--- config.mk ---
export PLATFORM = asap7
export DESIGN_NAME = sdram_avm_arbiter
export DESIGN_NICKNAME = d
export VERILOG_FILES = /design/src/rtl/sdram_avm_arbiter.sv
export SDC_FILE = /design/constraint.sdc
export NUM_CORES = 1
export LEC_CHECK = 0
export BUFFER_PORTS_ARGS = -buffer_cell BUFx2_ASAP7_75t_R
export CORE_MARGIN = 1
export CORE_UTILIZATION = 41
export CORNER = TC
export CTS_CLUSTER_DIAMETER = 5
export DETAILED_ROUTE_END_ITERATION = 7
export GPL_ROUTABILITY_DRIVEN = 0
export PLACE_DENSITY = 0.69
export SLEW_MARGIN = 20
export SYNTH_ARGS = -nofsm -noshare
export SYNTH_HDL_FRONTEND = slang
export SYNTH_SLANG_ARGS = --single-unit
--- constraint.sdc ---
# times in ps, capacitances in fF
create_clock -name i_clk -period 790 [get_ports i_clk]
set_input_delay 39.5 -clock i_clk [delete_from_list [all_inputs] [get_ports i_clk]]
set_output_delay 39.5 -clock i_clk [all_outputs]
set_load 1 [all_outputs]
--- src/rtl/sdram_avm_arbiter.sv ---
// Two-client Avalon-MM arbiter with a read-tag FIFO that routes readdatavalid beats back to the issuer.
// Define ARB_FIXED_PRIO_EN for fixed client-0 priority; otherwise clients alternate round-robin.
module sdram_avm_arbiter #(
  parameter int unsigned ADDR_W          = 25,
  parameter int unsigned DATA_W          = 32,
  parameter int unsigned MAX_OUTSTANDING = 4
) (
  input  logic                i_clk,
  input  logic                i_rst_n,
  input  logic                i_c0_req,
  input  logic                i_c1_req,
  input  logic                i_c0_we,
  input  logic                i_c1_we,
  input  logic [ADDR_W-1:0]   i_c0_addr,
  input  logic [ADDR_W-1:0]   i_c1_addr,
  input  logic [DATA_W-1:0]   i_c0_wdata,
  input  logic [DATA_W-1:0]   i_c1_wdata,
  input  logic [DATA_W/8-1:0] i_c0_be,
  input  logic [DATA_W/8-1:0] i_c1_be,
  output logic                o_c0_gnt,
  output logic                o_c1_gnt,
  output logic [DATA_W-1:0]   o_c0_rdata,
  output logic [DATA_W-1:0]   o_c1_rdata,
  output logic                o_c0_rvalid,
  output logic                o_c1_rvalid,
  output logic [ADDR_W-1:0]   o_avm_address,
  output logic [DATA_W/8-1:0] o_avm_byteenable,
  output logic                o_avm_chipselect,
  output logic [DATA_W-1:0]   o_avm_writedata,
  output logic                o_avm_read,
  output logic                o_avm_write,
  input  logic [DATA_W-1:0]   i_avm_readdata,
  input  logic                i_avm_readdatavalid,
  input  logic                i_avm_waitrequest
);
  localparam int unsigned BE_W  = DATA_W / 8;
  localparam int unsigned PTR_W = $clog2(MAX_OUTSTANDING);
  localparam int unsigned CNT_W = PTR_W + 1;

  typedef enum logic { S_IDLE = 1'b0, S_ISSUE = 1'b1 } state_e;

  typedef struct packed {
    logic              we;
    logic [ADDR_W-1:0] addr;
    logic [DATA_W-1:0] wdata;
    logic [BE_W-1:0]   be;
  } cmd_t;

  state_e state_q, state_d;
  cmd_t   c0_cmd, c1_cmd, sel_cmd;
  logic   c0_elig, c1_elig, sel_c1, any_elig;
  logic   accept, push, pop, fifo_full, fifo_empty, head_tag;

  logic              owner_q, owner_d;
  logic [ADDR_W-1:0] addr_q, addr_d;
  logic [DATA_W-1:0] wdata_q, wdata_d;
  logic [BE_W-1:0]   be_q, be_d;
  logic              rd_q, rd_d, wr_q, wr_d, cs_q, cs_d;

  logic [MAX_OUTSTANDING-1:0] tag_q;
  logic [PTR_W-1:0]           wptr_q, rptr_q;
  logic [CNT_W-1:0]           cnt_q;
  logic                       rv0_q, rv1_q;
  logic [DATA_W-1:0]          rdat0_q, rdat1_q;

  assign c0_cmd     = {i_c0_we, i_c0_addr, i_c0_wdata, i_c0_be};
  assign c1_cmd     = {i_c1_we, i_c1_addr, i_c1_wdata, i_c1_be};
  assign fifo_full  = (cnt_q == CNT_W'(MAX_OUTSTANDING));
  assign fifo_empty = (cnt_q == '0);
  assign head_tag   = tag_q[rptr_q];

  // A read is only eligible while a tag slot is free to track it.
  assign c0_elig  = i_c0_req & (i_c0_we | ~fifo_full);
  assign c1_elig  = i_c1_req & (i_c1_we | ~fifo_full);
  assign any_elig = c0_elig | c1_elig;
  assign sel_cmd  = sel_c1 ? c1_cmd : c0_cmd;

`ifdef ARB_FIXED_PRIO_EN
  assign sel_c1 = c1_elig & ~c0_elig;
`else
  logic rr_q;  // last granted client; the other one wins a tie

  always_ff @(posedge i_clk or negedge i_rst_n) begin
    if (!i_rst_n)    rr_q <= 1'b0;
    else if (accept) rr_q <= owner_q;
  end

  assign sel_c1 = c1_elig & (~c0_elig | ~rr_q);
`endif

  assign accept   = (state_q == S_ISSUE) & ~i_avm_waitrequest;
  assign push     = accept & rd_q;
  assign pop      = i_avm_readdatavalid & ~fifo_empty;
  assign o_c0_gnt = accept & ~owner_q;
  assign o_c1_gnt = accept & owner_q;

  always_ff @(posedge i_clk or negedge i_rst_n) begin
    if (!i_rst_n) state_q <= S_IDLE;
    else          state_q <= state_d;
  end

  always_comb begin
    state_d = state_q;
    unique case (state_q)
      S_IDLE:  if (any_elig) state_d = S_ISSUE;
      S_ISSUE: if (!i_avm_waitrequest) state_d = S_IDLE;
      default: state_d = S_IDLE;
    endcase
  end

  // Next values of the registered Avalon command; held stable while stalled.
  always_comb begin
    owner_d = owner_q;
    addr_d  = addr_q;
    wdata_d = wdata_q;
    be_d    = be_q;
    rd_d    = rd_q;
    wr_d    = wr_q;
    cs_d    = cs_q;
    unique case (state_q)
      S_IDLE: begin
        if (any_elig) begin
          owner_d = sel_c1;
          addr_d  = sel_cmd.addr;
          wdata_d = sel_cmd.wdata;
          be_d    = sel_cmd.be;
          rd_d    = ~sel_cmd.we;
          wr_d    = sel_cmd.we;
          cs_d    = 1'b1;
        end
      end
      S_ISSUE: begin
        if (!i_avm_waitrequest) begin
          rd_d = 1'b0;
          wr_d = 1'b0;
          cs_d = 1'b0;
        end
      end
      default: ;
    endcase
  end

  always_ff @(posedge i_clk or negedge i_rst_n) begin
    if (!i_rst_n) begin
      owner_q <= 1'b0;
      addr_q  <= '0;
      wdata_q <= '0;
      be_q    <= '0;
      rd_q    <= 1'b0;
      wr_q    <= 1'b0;
      cs_q    <= 1'b0;
    end else begin
      owner_q <= owner_d;
      addr_q  <= addr_d;
      wdata_q <= wdata_d;
      be_q    <= be_d;
      rd_q    <= rd_d;
      wr_q    <= wr_d;
      cs_q    <= cs_d;
    end
  end

  // Read-tag FIFO: one client bit per outstanding read, in issue order.
  always_ff @(posedge i_clk or negedge i_rst_n) begin
    if (!i_rst_n) begin
      tag_q  <= '0;
      wptr_q <= '0;
      rptr_q <= '0;
      cnt_q  <= '0;
    end else begin
      if (push) begin
        tag_q[wptr_q] <= owner_q;
        wptr_q        <= wptr_q + PTR_W'(1);
      end
      if (pop) rptr_q <= rptr_q + PTR_W'(1);
      unique case ({push, pop})
        2'b10:   cnt_q <= cnt_q + CNT_W'(1);
        2'b01:   cnt_q <= cnt_q - CNT_W'(1);
        default: cnt_q <= cnt_q;
      endcase
    end
  end

  always_ff @(posedge i_clk or negedge i_rst_n) begin
    if (!i_rst_n) begin
      rv0_q   <= 1'b0;
      rv1_q   <= 1'b0;
      rdat0_q <= '0;
      rdat1_q <= '0;
    end else begin
      rv0_q <= pop & ~head_tag;
      rv1_q <= pop & head_tag;
      if (pop && !head_tag) rdat0_q <= i_avm_readdata;
      if (pop && head_tag)  rdat1_q <= i_avm_readdata;
    end
  end

  assign o_avm_address    = addr_q;
  assign o_avm_byteenable = be_q;
  assign o_avm_writedata  = wdata_q;
  assign o_avm_read       = rd_q;
  assign o_avm_write      = wr_q;
  assign o_avm_chipselect = cs_q;
  assign o_c0_rvalid      = rv0_q;
  assign o_c1_rvalid      = rv1_q;
  assign o_c0_rdata       = rdat0_q;
  assign o_c1_rdata       = rdat1_q;

endmodule

# Yosys cells after proc, flatten, opt, wreduce, memory -nomap -nowiden
# Index checks and enable logic that the tools add are counted.
# totals
inputBits,162
register_bits,144
wordCells,77
# classes
reduce_logical,8
bitwise,23
n_lt_le_gt_ge,3
eq_ne,5
addsub,4
mux,17
# ops
cell,count
two-way mux 62 bit,1
bitwise AND 1 bit,10
NOT 1 bit,9
two-way mux 1 bit,8
case mux 1 bit (2 select lines),4
"< comparator 2 x 3 -> 1 bit, second input constant",2
case mux 3 bit (2 select lines),1
"adder 2 x 1 -> 2 bit, second input constant",2
bitwise mux 4 bit,1
"inequality test 2 bit, second input constant",2
OR 1 bit,4
AND reduction 2 bit,2
"adder 3 x 1 -> 3 bit, second input constant",1
"== test 3 bit, second input constant",1
logical AND 1 bit,3
zero test 3 bit,1
"subtractor 3 x 1 -> 3 bit, second input constant",1
binary-select mux 1 bit (select 2 bit),1
demux 1 bit (select 2 bit),1
"== test 2 x 1 -> 1 bit, second input constant",1
"== test 2 bit, second input constant",1
">= comparator 2 x 1 -> 1 bit, second input constant",1
nonzero test 2 bit,1
zero test 1 bit,1

# Depth between registers and ports, before layout
# Gate-level depths: netlist of run 1.
# depth
ltp_word,11
depth_mapped,8
ltp_nobuf,4

# Least setup slack after synthesis of run 1
# Ideal clock, no wire load.
# synth_timing
path_kind,register -> register
from,register cnt_q[0]
to,register addr_q[0] (netlist: o_avm_address[0])
path_buffers,3
setup_time_ps,18.8
path_slack_ps,524.8
arrival_time_ps,246.5
synth_period_minus_slack_ps,265.2
required_ps,771.2
stages_incl_launch_ff,8
path_cell_list,DFFASRHQNx1 -> AND2x4 -> AO21x1 -> BUFx3 -> NAND2x1 -> BUFx6f -> BUFx6f -> OA22x2
# synth_between
elab_chain_len,8
word_cells_on_any_way,12
# synth_lines
item,line_no,rtl
start: declaration,62,logic [CNT_W-1:0] cnt_q;
start signal: assignment,177,2'b10: cnt_q <= cnt_q + CNT_W'(1);
start signal: assignment,178,2'b01: cnt_q <= cnt_q - CNT_W'(1);
start signal: assignment,179,default: cnt_q <= cnt_q;
== test 3 bit (*),68,assign fifo_full = (cnt_q == CNT_W'(MAX_OUTSTANDING));
NOT 1 bit (*),"73, 74",
OR 1 bit,73,assign c0_elig = i_c0_req & (i_c0_we | ~fifo_full);
bitwise AND 1 bit,73,
NOT 1 bit,88,assign sel_c1 = c1_elig & (~c0_elig | ~rr_q);
OR 1 bit,88,
bitwise AND 1 bit,88,
two-way mux 62 bit,76,assign sel_cmd = sel_c1 ? c1_cmd : c0_cmd;
end signal: assignment,154,addr_q <= addr_d;
end: declaration,55,"logic [ADDR_W-1:0] addr_q, addr_d;"
# Mark *: on every way between the ends. The rest lies on a longest branch, timed or not.
# A chain may end at the register's enable or synchronous reset.

# Worst setup path in the final report of run 1
# layout_timing
from,register state_q
to,register wdata_q[30] (netlist: o_avm_writedata[30])
# layout_between
elab_chain_len,2
# layout_lines
item,line_no,rtl
start: declaration,49,"state_e state_q, state_d;"
start signal: assignment,99,else state_q <= state_d;
NOT 1 bit (no source line),-,
AND reduction 2 bit (no source line),-,
end signal: assignment,155,wdata_q <= wdata_d;
end: declaration,56,"logic [DATA_W-1:0] wdata_q, wdata_d;"
# Every way passes these cells.

==> impl_metrics.yaml, run 1 <==
timing:
  slew_headroom: 0.279
  post-route-min-period_ps: 464
  fin_skew_ps: 5.34
  max_slew.worst_pin.slew_ps: 231
  hold_viol: 0
  rsz0062_at_grt: "false"
  slew_violations: 0
  finalSetupViolations: 0
  fin_crit_sh: 0.588
  fmax_ghz: 2.15
  fin_setup_tns_ps: 0
worst_setup_path:
  path_class: "flop to flop"
  worst_setup_path_start_kind: "flop"
  r2r_end: "o_avm_writedata[30]"
  arrival_ps: 528
  r2r-start: "state_q"
  endpoint_kind: "flop"
  reg2reg_slack_ps: 326
  cp_max_fo: 64
  required_ps: 853
  worst-r2r-cell-count: 6
die:
  die_w_um: 18.4
  coreArea_um2: 265
  initial_core_util: 0.416
  io_pins: 294
  die-area_um2: 338
  row_count: 60
  dieHeight_um: 18.4
power:
  power.density_nw_per_um2: 8280
  p_leak_nw: 106
  ir_worst_vdd_v: 0.00283
  total_power_mw: 1.28
synthesis:
  syn_area_um2: 110
  synth.distinct_cells: 30
  synth_warnings: 1
  synthCells: 735
  avgSynthCellArea_um2: 0.150
  synth_seq_cells: 144
  yosysSeqAreaShare: 0.495
layout:
  multi_input_area_um2: 43.3
  nets: 1448
  layout-drive-gt1-share: 0.568
  nFillCells: 1433
  finish.instance_area_um2: 154
  register_area_um2: 54.6
  n_antenna_cell: 0
  finalNonFillerCells: 1419
  synthToLayoutAreaGrowth_pct: 40.0
clock_tree:
  root_buffer: "BUFx4"
  ctsHoldBuffers: 138
  cts_sinks: 144
  cts.repair.resized: 0
  clkLatencyLatePin_ps: 84
  clkSlewWorstSetupHoldPaths_ps: 17
  clockBufferDepth: 2
  numCtsBuffers: 17
  tritoncts: "built"
  postCtsSetupRepairBufs: 0
  cts_htree_levels: 4
detailed_routing:
  m4_length_um: 460
  m3_length_mm: 1.34
  wl_m2_mm: 1.06
  routed_wl_mm: 3.00
  vias: 9892
  drc: 0
  via_per_inst: 6.97
  wl_per_cell_um: 2.11
  ant_nets: 0
  drtIter0Drc: 290
  drtPass1Iterations: 6
global_route:
  overflow: 0
  grt_pass1_wl_mm: 4.66
  grt_pass1_vias: 9082
  grt_max_degree: 79
  grt_usage: 0.105
placed_design:
  placed_cell_area_um2: 136
  port_buffers: 293
  dp_hpwl_mm: 1.97
  placed_cells: 1226
job:
  drv_cap: 0
min_path:
  min_from: "i_avm_readdata[2]"
  holdPathEnd: "o_c0_rdata[2]"
  min_path_cells: 3
  hold_class: "input pin to flop"
run_status:
  status: "completed"
## state kept, by name (all words and copies together) (netlist names), 2 cells and up
signal and cells:
o_avm_address 25, o_avm_writedata 32, o_avm_byteenable 4, tag_q 4, wptr_q 2, o_c0_rdata 32, rptr_q 2, cnt_q 3
o_c1_rdata 32
## layer usage
| layer | GRT usage | part of all wire | vias to the layer above |
|---|---|---|---|
| M1 | - | - | 3566 |
| M2 | 0.250 | 0.35 | 5262 |
| M3 | 0.195 | 0.45 | 924 |
| M4 | 0.0430 | 0.15 | 140 |
| M5 | 0.0337 | 0.044 | 0 |
| M6 | 0 | 0 | 0 |
| M7 | 0 | 0 | - |
## cell usage after synthesis
library cell  count  area share
AO32x1           62       0.066
AO211x2           1      0.0021
AND2x4            1      0.0013
XNOR2x2           5      0.0073
OR4x1            33       0.031
OR3x1             7      0.0056
NAND2x2           1      0.0013
TIEHIx1           1     0.00040
NOR2x1            5      0.0040
AO21x1            5      0.0040
XNOR2x1           1      0.0016
NAND2x1           9      0.0071
OAI21x1           4      0.0042
AOI211x1          1      0.0016
INVx1           140       0.056
BUFx6f            9       0.012
OAI22x1           1      0.0013
OA21x2          103       0.095
OA211x2          34       0.036
NOR3x1            1      0.0015
OR2x2             4      0.0032
BUFx3            21       0.017
OA22x2           63       0.083
AO22x1            2      0.0024
DFFASRHQNx1     144        0.50
AO21x2           29       0.027
AND2x2            2      0.0016
BUFx2            42       0.028
AOI21x1           2      0.0021
XOR2x2            2      0.0029
## worst max-delay path by stage
stage	slack, ps	start	to
4_1_cts	325	rptr_q[0]	o_c0_rdata[24]
3_5_place_dp	329	rptr_q[0]	o_c0_rdata[23]
3_3_place_gp	334	rptr_q[0]	o_c0_rdata[28]
2_1_floorplan	525	cnt_q[0]	o_avm_address[0]
5_1_grt	306	state_q	o_avm_writedata[24]
6_report	326	state_q	o_avm_writedata[30]
## metrics by stage
step,utilization,hold slack (ps),setup slack [ps]
after floorplan,-,18.3,525
after global placement,0.512,66.0,334
after detailed placement,0.512,66.9,329
after CTS,0.575,0.113,325
after global routing,0.582,0.350,306
final,0.582,3.84,326
## cells by family (layout without fill, tap and decap cells)
group / after synthesis / count (layout) / synth area share
DFF: 144 / 144 / 0.495
AOI/OAI and AO/OA: 307 / 307 / 0.325
and+or+nand+nor: 63 / 63 / 0.0561
xor gates and xnor gates: 8 / 8 / 0.0118
other: 1 / 144 / 0.000397
buffers and inverters: 212 / 633 / 0.112
## final cells by class
type,instances,share of cell area
Sequential cell,144,0.354
Tap cell,120,0.0227
Clock inverter,15,0.0203
Timing Repair Buffer,461,0.221
Multi-Input combinational cell,378,0.280
Inverter,140,0.0397
Tie cell,144,0.0408
Clock buffer,17,0.0218
## where the power goes
part	total, mW	switching (mW)	internal, mW	leakage, nW
Clock	0.208	0.106	0.102	7.21
Sequential	0.420	0.0399	0.380	26.2
Combinational	0.650	0.307	0.343	72.2
Total	1.28	0.453	0.824	106
## critical path, stage by stage (launching register included)
cell and delay, ps:
DFFASRHQNx1 88, NAND2x1 16, BUFx3 57, NAND2x1 123, BUFx3 88, OA22x2 41
BUFx2 18
## cells in the final DEF (no fill, tap or decap), types with 9 or more instances in the layout
| cell type | instances |
|---|---|
| OA211x2 | 34 |
| OA21x2 | 103 |
| AO32x1 | 62 |
| NAND2x1 | 9 |
| OR4x1 | 33 |
| TIEHIx1 | 144 |
| AO21x2 | 29 |
| BUFx10 | 16 |
| INVx1 | 140 |
| DFFASRHQNx1 | 144 |
| BUFx2 | 449 |
| OA22x2 | 63 |
Power figures use the tool's default switching activity.
==> inputs of run 2 (changes only) <==
--- a/config.mk
+++ b/config.mk
@@ -12,7 +12,7 @@
 export CTS_CLUSTER_DIAMETER = 5
 export DETAILED_ROUTE_END_ITERATION = 7
 export GPL_ROUTABILITY_DRIVEN = 0
-export PLACE_DENSITY = 0.69
+export PLACE_DENSITY = 0.71
 export SLEW_MARGIN = 20
 export SYNTH_ARGS = -nofsm -noshare
 export SYNTH_HDL_FRONTEND = slang
==> constraint.sdc (replaced) <==
# times in ps, capacitances in fF
create_clock -name i_clk -period 410 [get_ports i_clk]
set_input_delay 20.5 -clock i_clk [delete_from_list [all_inputs] [get_ports i_clk]]
set_output_delay 20.5 -clock i_clk [all_outputs]
set_load 1 [all_outputs]
==> run 2 against run 1 <==
Critical path depth is the same. Count of clock-buffer cells in the layout grew 1. Clock power grew 98%. Non-clock buffer count grew 188. Die area is the same. Critical path type unchanged. Largest cell class unchanged. Largest power group unchanged.
==> impl_metrics.yaml, run 2 (synthesis gave the netlist of run 1 again) <==
global_route:
  overflow: 0
  grt_max_degree: 64
  grt_pass1_vias: 9894
  grt_pass1_wl_mm: 4.99
  grt_usage: 0.113
run_status:
  status: "completed"
die:
  die_w_um: 18.4
  dieHeight_um: 18.4
  coreArea_um2: 265
  initial_core_util: 0.416
  io_pins: 294
  die-area_um2: 338
  row_count: 60
power:
  power.density_nw_per_um2: 15100
  p_leak_nw: 119
  ir_worst_vdd_v: 0.00652
placed_design:
  placed_cells: 1235
  placed_cell_area_um2: 137
  port_buffers: 293
  dp_hpwl_mm: 1.96
layout:
  nets: 1636
  layout_common_cells: "BUFx2 (632), DFFASRHQNx1 (144), TIEHIx1 (144)"
  fin_util: 0.635
  layout-drive-gt1-share: 0.623
  finalNonFillerCells: 1607
  n_antenna_cell: 0
  nFillCells: 1251
  synthToLayoutAreaGrowth_pct: 52.6
  final_common_cell: "BUFx2"
  register_area_um2: 54.6
  multi_input_area_um2: 43.3
  finish.instance_area_um2: 168
worst_setup_path:
  cp_num_buf_inv: 2
  required_ps: 476
  path_common_cell: "BUFx2"
  path_class: "flop to flop"
  cp_top_family: "compound AO/OA/AOI/OAI gates"
  crit_path_max_incr_delay_ps: 86
  arrival_ps: 429
  worst_setup_path_start_kind: "flop"
  path_cells: "AND2x4, AO211x2, AO32x1, BUFx2, OAI22x1, BUFx2"
  endpoint_kind: "flop"
  cpMaxStageDelayCell: "DFFASRHQNx1"
  cp_max_fo: 63
timing:
  rsz0062_at_grt: "false"
  max_slew.worst_pin.slew_ps: 250
  slew_violations: 0
  finalSetupViolations: 0
  fmax_ghz: 2.75
  fin_skew_ps: 6.68
  post-route-min-period_ps: 363
  fin_setup_tns_ps: 0
  hold_viol: 0
  fin_crit_sh: 0.887
  slew_headroom: 0.218
  whs_ps: 1.76
clock_tree:
  tritoncts: "built"
  cts_sinks: 144
  root_buffer: "BUFx4"
  cts.repair.resized: 0
  cts_htree_levels: 4
  postCtsSetupRepairBufs: 0
  clkSlewWorstSetupHoldPaths_ps: 17
  clkLatencyLatePin_ps: 86
  numCtsBuffers: 17
  clockBufferDepth: 2
detailed_routing:
  drc: 0
  vias: 11000
  m3_length_mm: 1.56
  drtPass1Iterations: 4
  m4_length_um: 547
  drtIter0Drc: 344
  via_per_inst: 6.83
  ant_nets: 0
  wl_per_cell_um: 2.09
  routed_wl_mm: 3.35
  wl_m2_mm: 1.09
min_path:
  hold_class: "input pin to flop"
job:
  drv_cap: 0
run 2: final timing paths:
check                               startpoint             end  slack (ps)  cells after the start
min                        i_avm_readdatavalid        cnt_q[0]           2                      4
min in group asynchronous              i_rst_n   o_c0_rdata[0]          17                      6
max reg2reg                           cnt_q[0]      o_avm_read          47                      6
max in group asynchronous              i_rst_n  o_c0_rdata[29]         256                      7
min reg2reg                               rr_q            rr_q          69                      1
max                                   cnt_q[0]      o_avm_read          47                      6
run 2: power by group:
group | switching, mW | internal (mW) | leakage [nW] | total [mW]
Combinational | 0.620 | 0.692 | 85.4 | 1.31
Sequential | 0.0779 | 0.731 | 26.2 | 0.809
Clock | 0.205 | 0.206 | 7.53 | 0.412
run 2: worst register-to-register path: cells and delay by family, from the launching register on:
kind / cells / stage delay [ps]
AOI/OAI and AO/OA: 3 / 176
DFF: 1 / 86
and+or+nand+nor: 1 / 37
buffers and inverters: 2 / 45
run 2: through the flow:
stage	power, mW	setup WS [ps]
floorplan	1.68	145
global placement	1.96	98.7
detailed placement	1.97	97.7
CTS	2.51	65.9
global route	2.62	39.7
finish	2.53	46.5
run 2: area by class of cell:
cell class	count	area share
clock buffers	18	0.0212
clock inverters	14	0.0173
inverters	140	0.0364
multi-input cells	378	0.257
flip-flops and latches	144	0.325
well taps	120	0.0208
tie cells	144	0.0374
repair buffers	649	0.285
run 2: timing repair:
item,4_1_cts,5_1_grt
hold endpoints to repair,209,88
hold buffers,254,86
setup endpoints to repair,0,0
run 2: per-layer routing:
layer  up-vias  part of all wire  track usage
M3        1092              0.47        0.218
M5           6             0.044       0.0325
M1        3943                 -            -
M4         164              0.16       0.0547
M7           -           0.00089      0.00116
M6           2                 0     0.000182
M2        5770              0.33        0.249
==> inputs of run 3 (changes only) <==
--- a/config.mk
+++ b/config.mk
@@ -7,12 +7,12 @@
 export LEC_CHECK = 0
 export BUFFER_PORTS_ARGS = -buffer_cell BUFx2_ASAP7_75t_R
 export CORE_MARGIN = 1
-export CORE_UTILIZATION = 41
+export CORE_UTILIZATION = 37
 export CORNER = TC
 export CTS_CLUSTER_DIAMETER = 5
 export DETAILED_ROUTE_END_ITERATION = 7
 export GPL_ROUTABILITY_DRIVEN = 0
-export PLACE_DENSITY = 0.71
+export PLACE_DENSITY = 0.66
 export SLEW_MARGIN = 20
 export SYNTH_ARGS = -nofsm -noshare
 export SYNTH_HDL_FRONTEND = slang
==> run 3 against run 2 <==
Clock power shrank 3%. Die area increased by 9.6%. Via count decreased by 2.1%. Largest cell class unchanged. Setup slack gained 15 ps. Worst hold slack lost 0.59 ps. Cell count decreased by 0.37%. Combinational power is essentially flat. Count of clock-buffer cells in the layout decreased by 1. Sequential cell count unchanged. Critical endpoint is now o_avm_writedata[19].
==> impl_metrics.yaml, run 3 (synthesis gave the netlist of run 1 again) <==
placed_design:
  dp_hpwl_mm: 2.00
  placed_cell_area_um2: 137
  port_buffers: 293
  placed_cells: 1241
  dp_slack_ps: 95.9
run_status:
  status: "completed"
detailed_routing:
  routed_wl_mm: 3.29
  via_per_inst: 6.71
  drc: 0
  wl_per_cell_um: 2.05
  drtPass1Iterations: 5
  ant_nets: 0
  vias: 10700
  drtIter0Drc: 311
layout:
  nets: 1624
  fin_util: 0.573
  layout-drive-gt1-share: 0.620
  synthToLayoutAreaGrowth_pct: 52.2
  finalNonFillerCells: 1601
  final_common_cell: "BUFx2"
  register_area_um2: 54.6
  multi_input_area_um2: 43.3
  nFillCells: 1465
  finish.instance_area_um2: 168
  layout_common_cells: "BUFx2 (620), DFFASRHQNx1 (144), TIEHIx1 (144)"
  n_antenna_cell: 0
clock_tree:
  cts_sinks: 144
  clkSlewWorstSetupHoldPaths_ps: 17
  postCtsSetupRepairBufs: 0
  numCtsBuffers: 17
  tritoncts: "built"
  cts.repair.resized: 0
  cts_htree_levels: 4
  root_buffer: "BUFx4"
  clkLatencyLatePin_ps: 84
  ctsHoldBuffers: 255
  clockBufferDepth: 2
timing:
  hold_viol: 0
  slew_headroom: 0.368
  layout_setup_ws_ps: 61.3
  whs_ps: 1.18
  post-route-min-period_ps: 349
  max_slew.worst_pin.slew_ps: 202
  rsz0062_at_grt: "false"
  fin_crit_sh: 0.850
  fin_skew_ps: 5.51
  slew_violations: 0
  finalSetupViolations: 0
  fmax_ghz: 2.87
  fin_setup_tns_ps: 0
die:
  dieHeight_um: 19.3
  die_w_um: 19.3
  initial_core_util: 0.376
  die-area_um2: 371
  coreArea_um2: 293
  io_pins: 294
  row_count: 63
global_route:
  grt_pass1_vias: 9729
  grt_usage: 0.101
  overflow: 0
  grt_max_degree: 64
  grt_pass1_wl_mm: 4.81
power:
  total_power_mw: 2.51
  p_leak_nw: 118
  ir_worst_vdd_v: 0.00565
  power.density_nw_per_um2: 15000
min_path:
  hold_class: "input pin to async pin"
worst_setup_path:
  required_ps: 475
  worst_setup_path_start_kind: "flop"
  path_class: "flop to flop"
  arrival_ps: 413
  endpoint_kind: "flop"
  cp_max_fo: 63
job:
  drv_cap: 0
[run 3: cell count changes in the layout (fill, tap and decap cells not counted)]
| cell | change |
|---|---|
| BUFx2 | -12 |
| BUFx3 | +2 |
| INVx6 | -4 |
| CKINVDCx6p67 | +2 |
| BUFx6f | -3 |
| INVx3 | +3 |
| INVx8 | -1 |
| CKINVDCx8 | +1 |
[run 3: worst paths after layout]
path	end	startpoint	slack, ps	cells past startpoint
min in group i_clk	o_c0_rdata[6]	i_avm_readdata[6]	2	4
setup / recovery	o_avm_writedata[19]	cnt_q[0]	61	5
hold / removal	o_avm_address[6]	i_rst_n	1	4
hold reg to reg	rr_q	rr_q	66	1
setup reg to reg	o_avm_writedata[19]	cnt_q[0]	61	5
max in group asynchronous	o_avm_address[23]	i_rst_n	281	5
[run 3: layout make-up]
type,count,area share
flip-flops and latches,144,0.325
repair buffers,637,0.280
multi-input cells,378,0.258
tie cells,144,0.0375
inverters,140,0.0365
well taps,126,0.0219
clock inverters,15,0.0210
clock buffers,17,0.0201
[run 3: layer usage]
layer / vias up / GRT usage / wire length [um]
M3: 1011 / 0.194 / 1530
M5: 2 / 0.0301 / 139
M6: 0 / 0 / 2
M1: 3919 / - / -
M7: - / 0 / 0
M4: 177 / 0.0475 / 529
M2: 5639 / 0.225 / 1080
[run 3: critical path, stage by stage (launching register included)]
cell and delay (ps):
DFFASRHQNx1 85, AND2x4 32, AO211x2 104, AO32x1 51, OA22x2 24, BUFx2 18
[run 3: power by group]
| part | internal (mW) | switching, mW |
|---|---|---|
| logic | 0.689 | 0.611 |
| clock network | 0.197 | 0.204 |
| registers | 0.731 | 0.0772 |
| total | 1.62 | 0.892 |
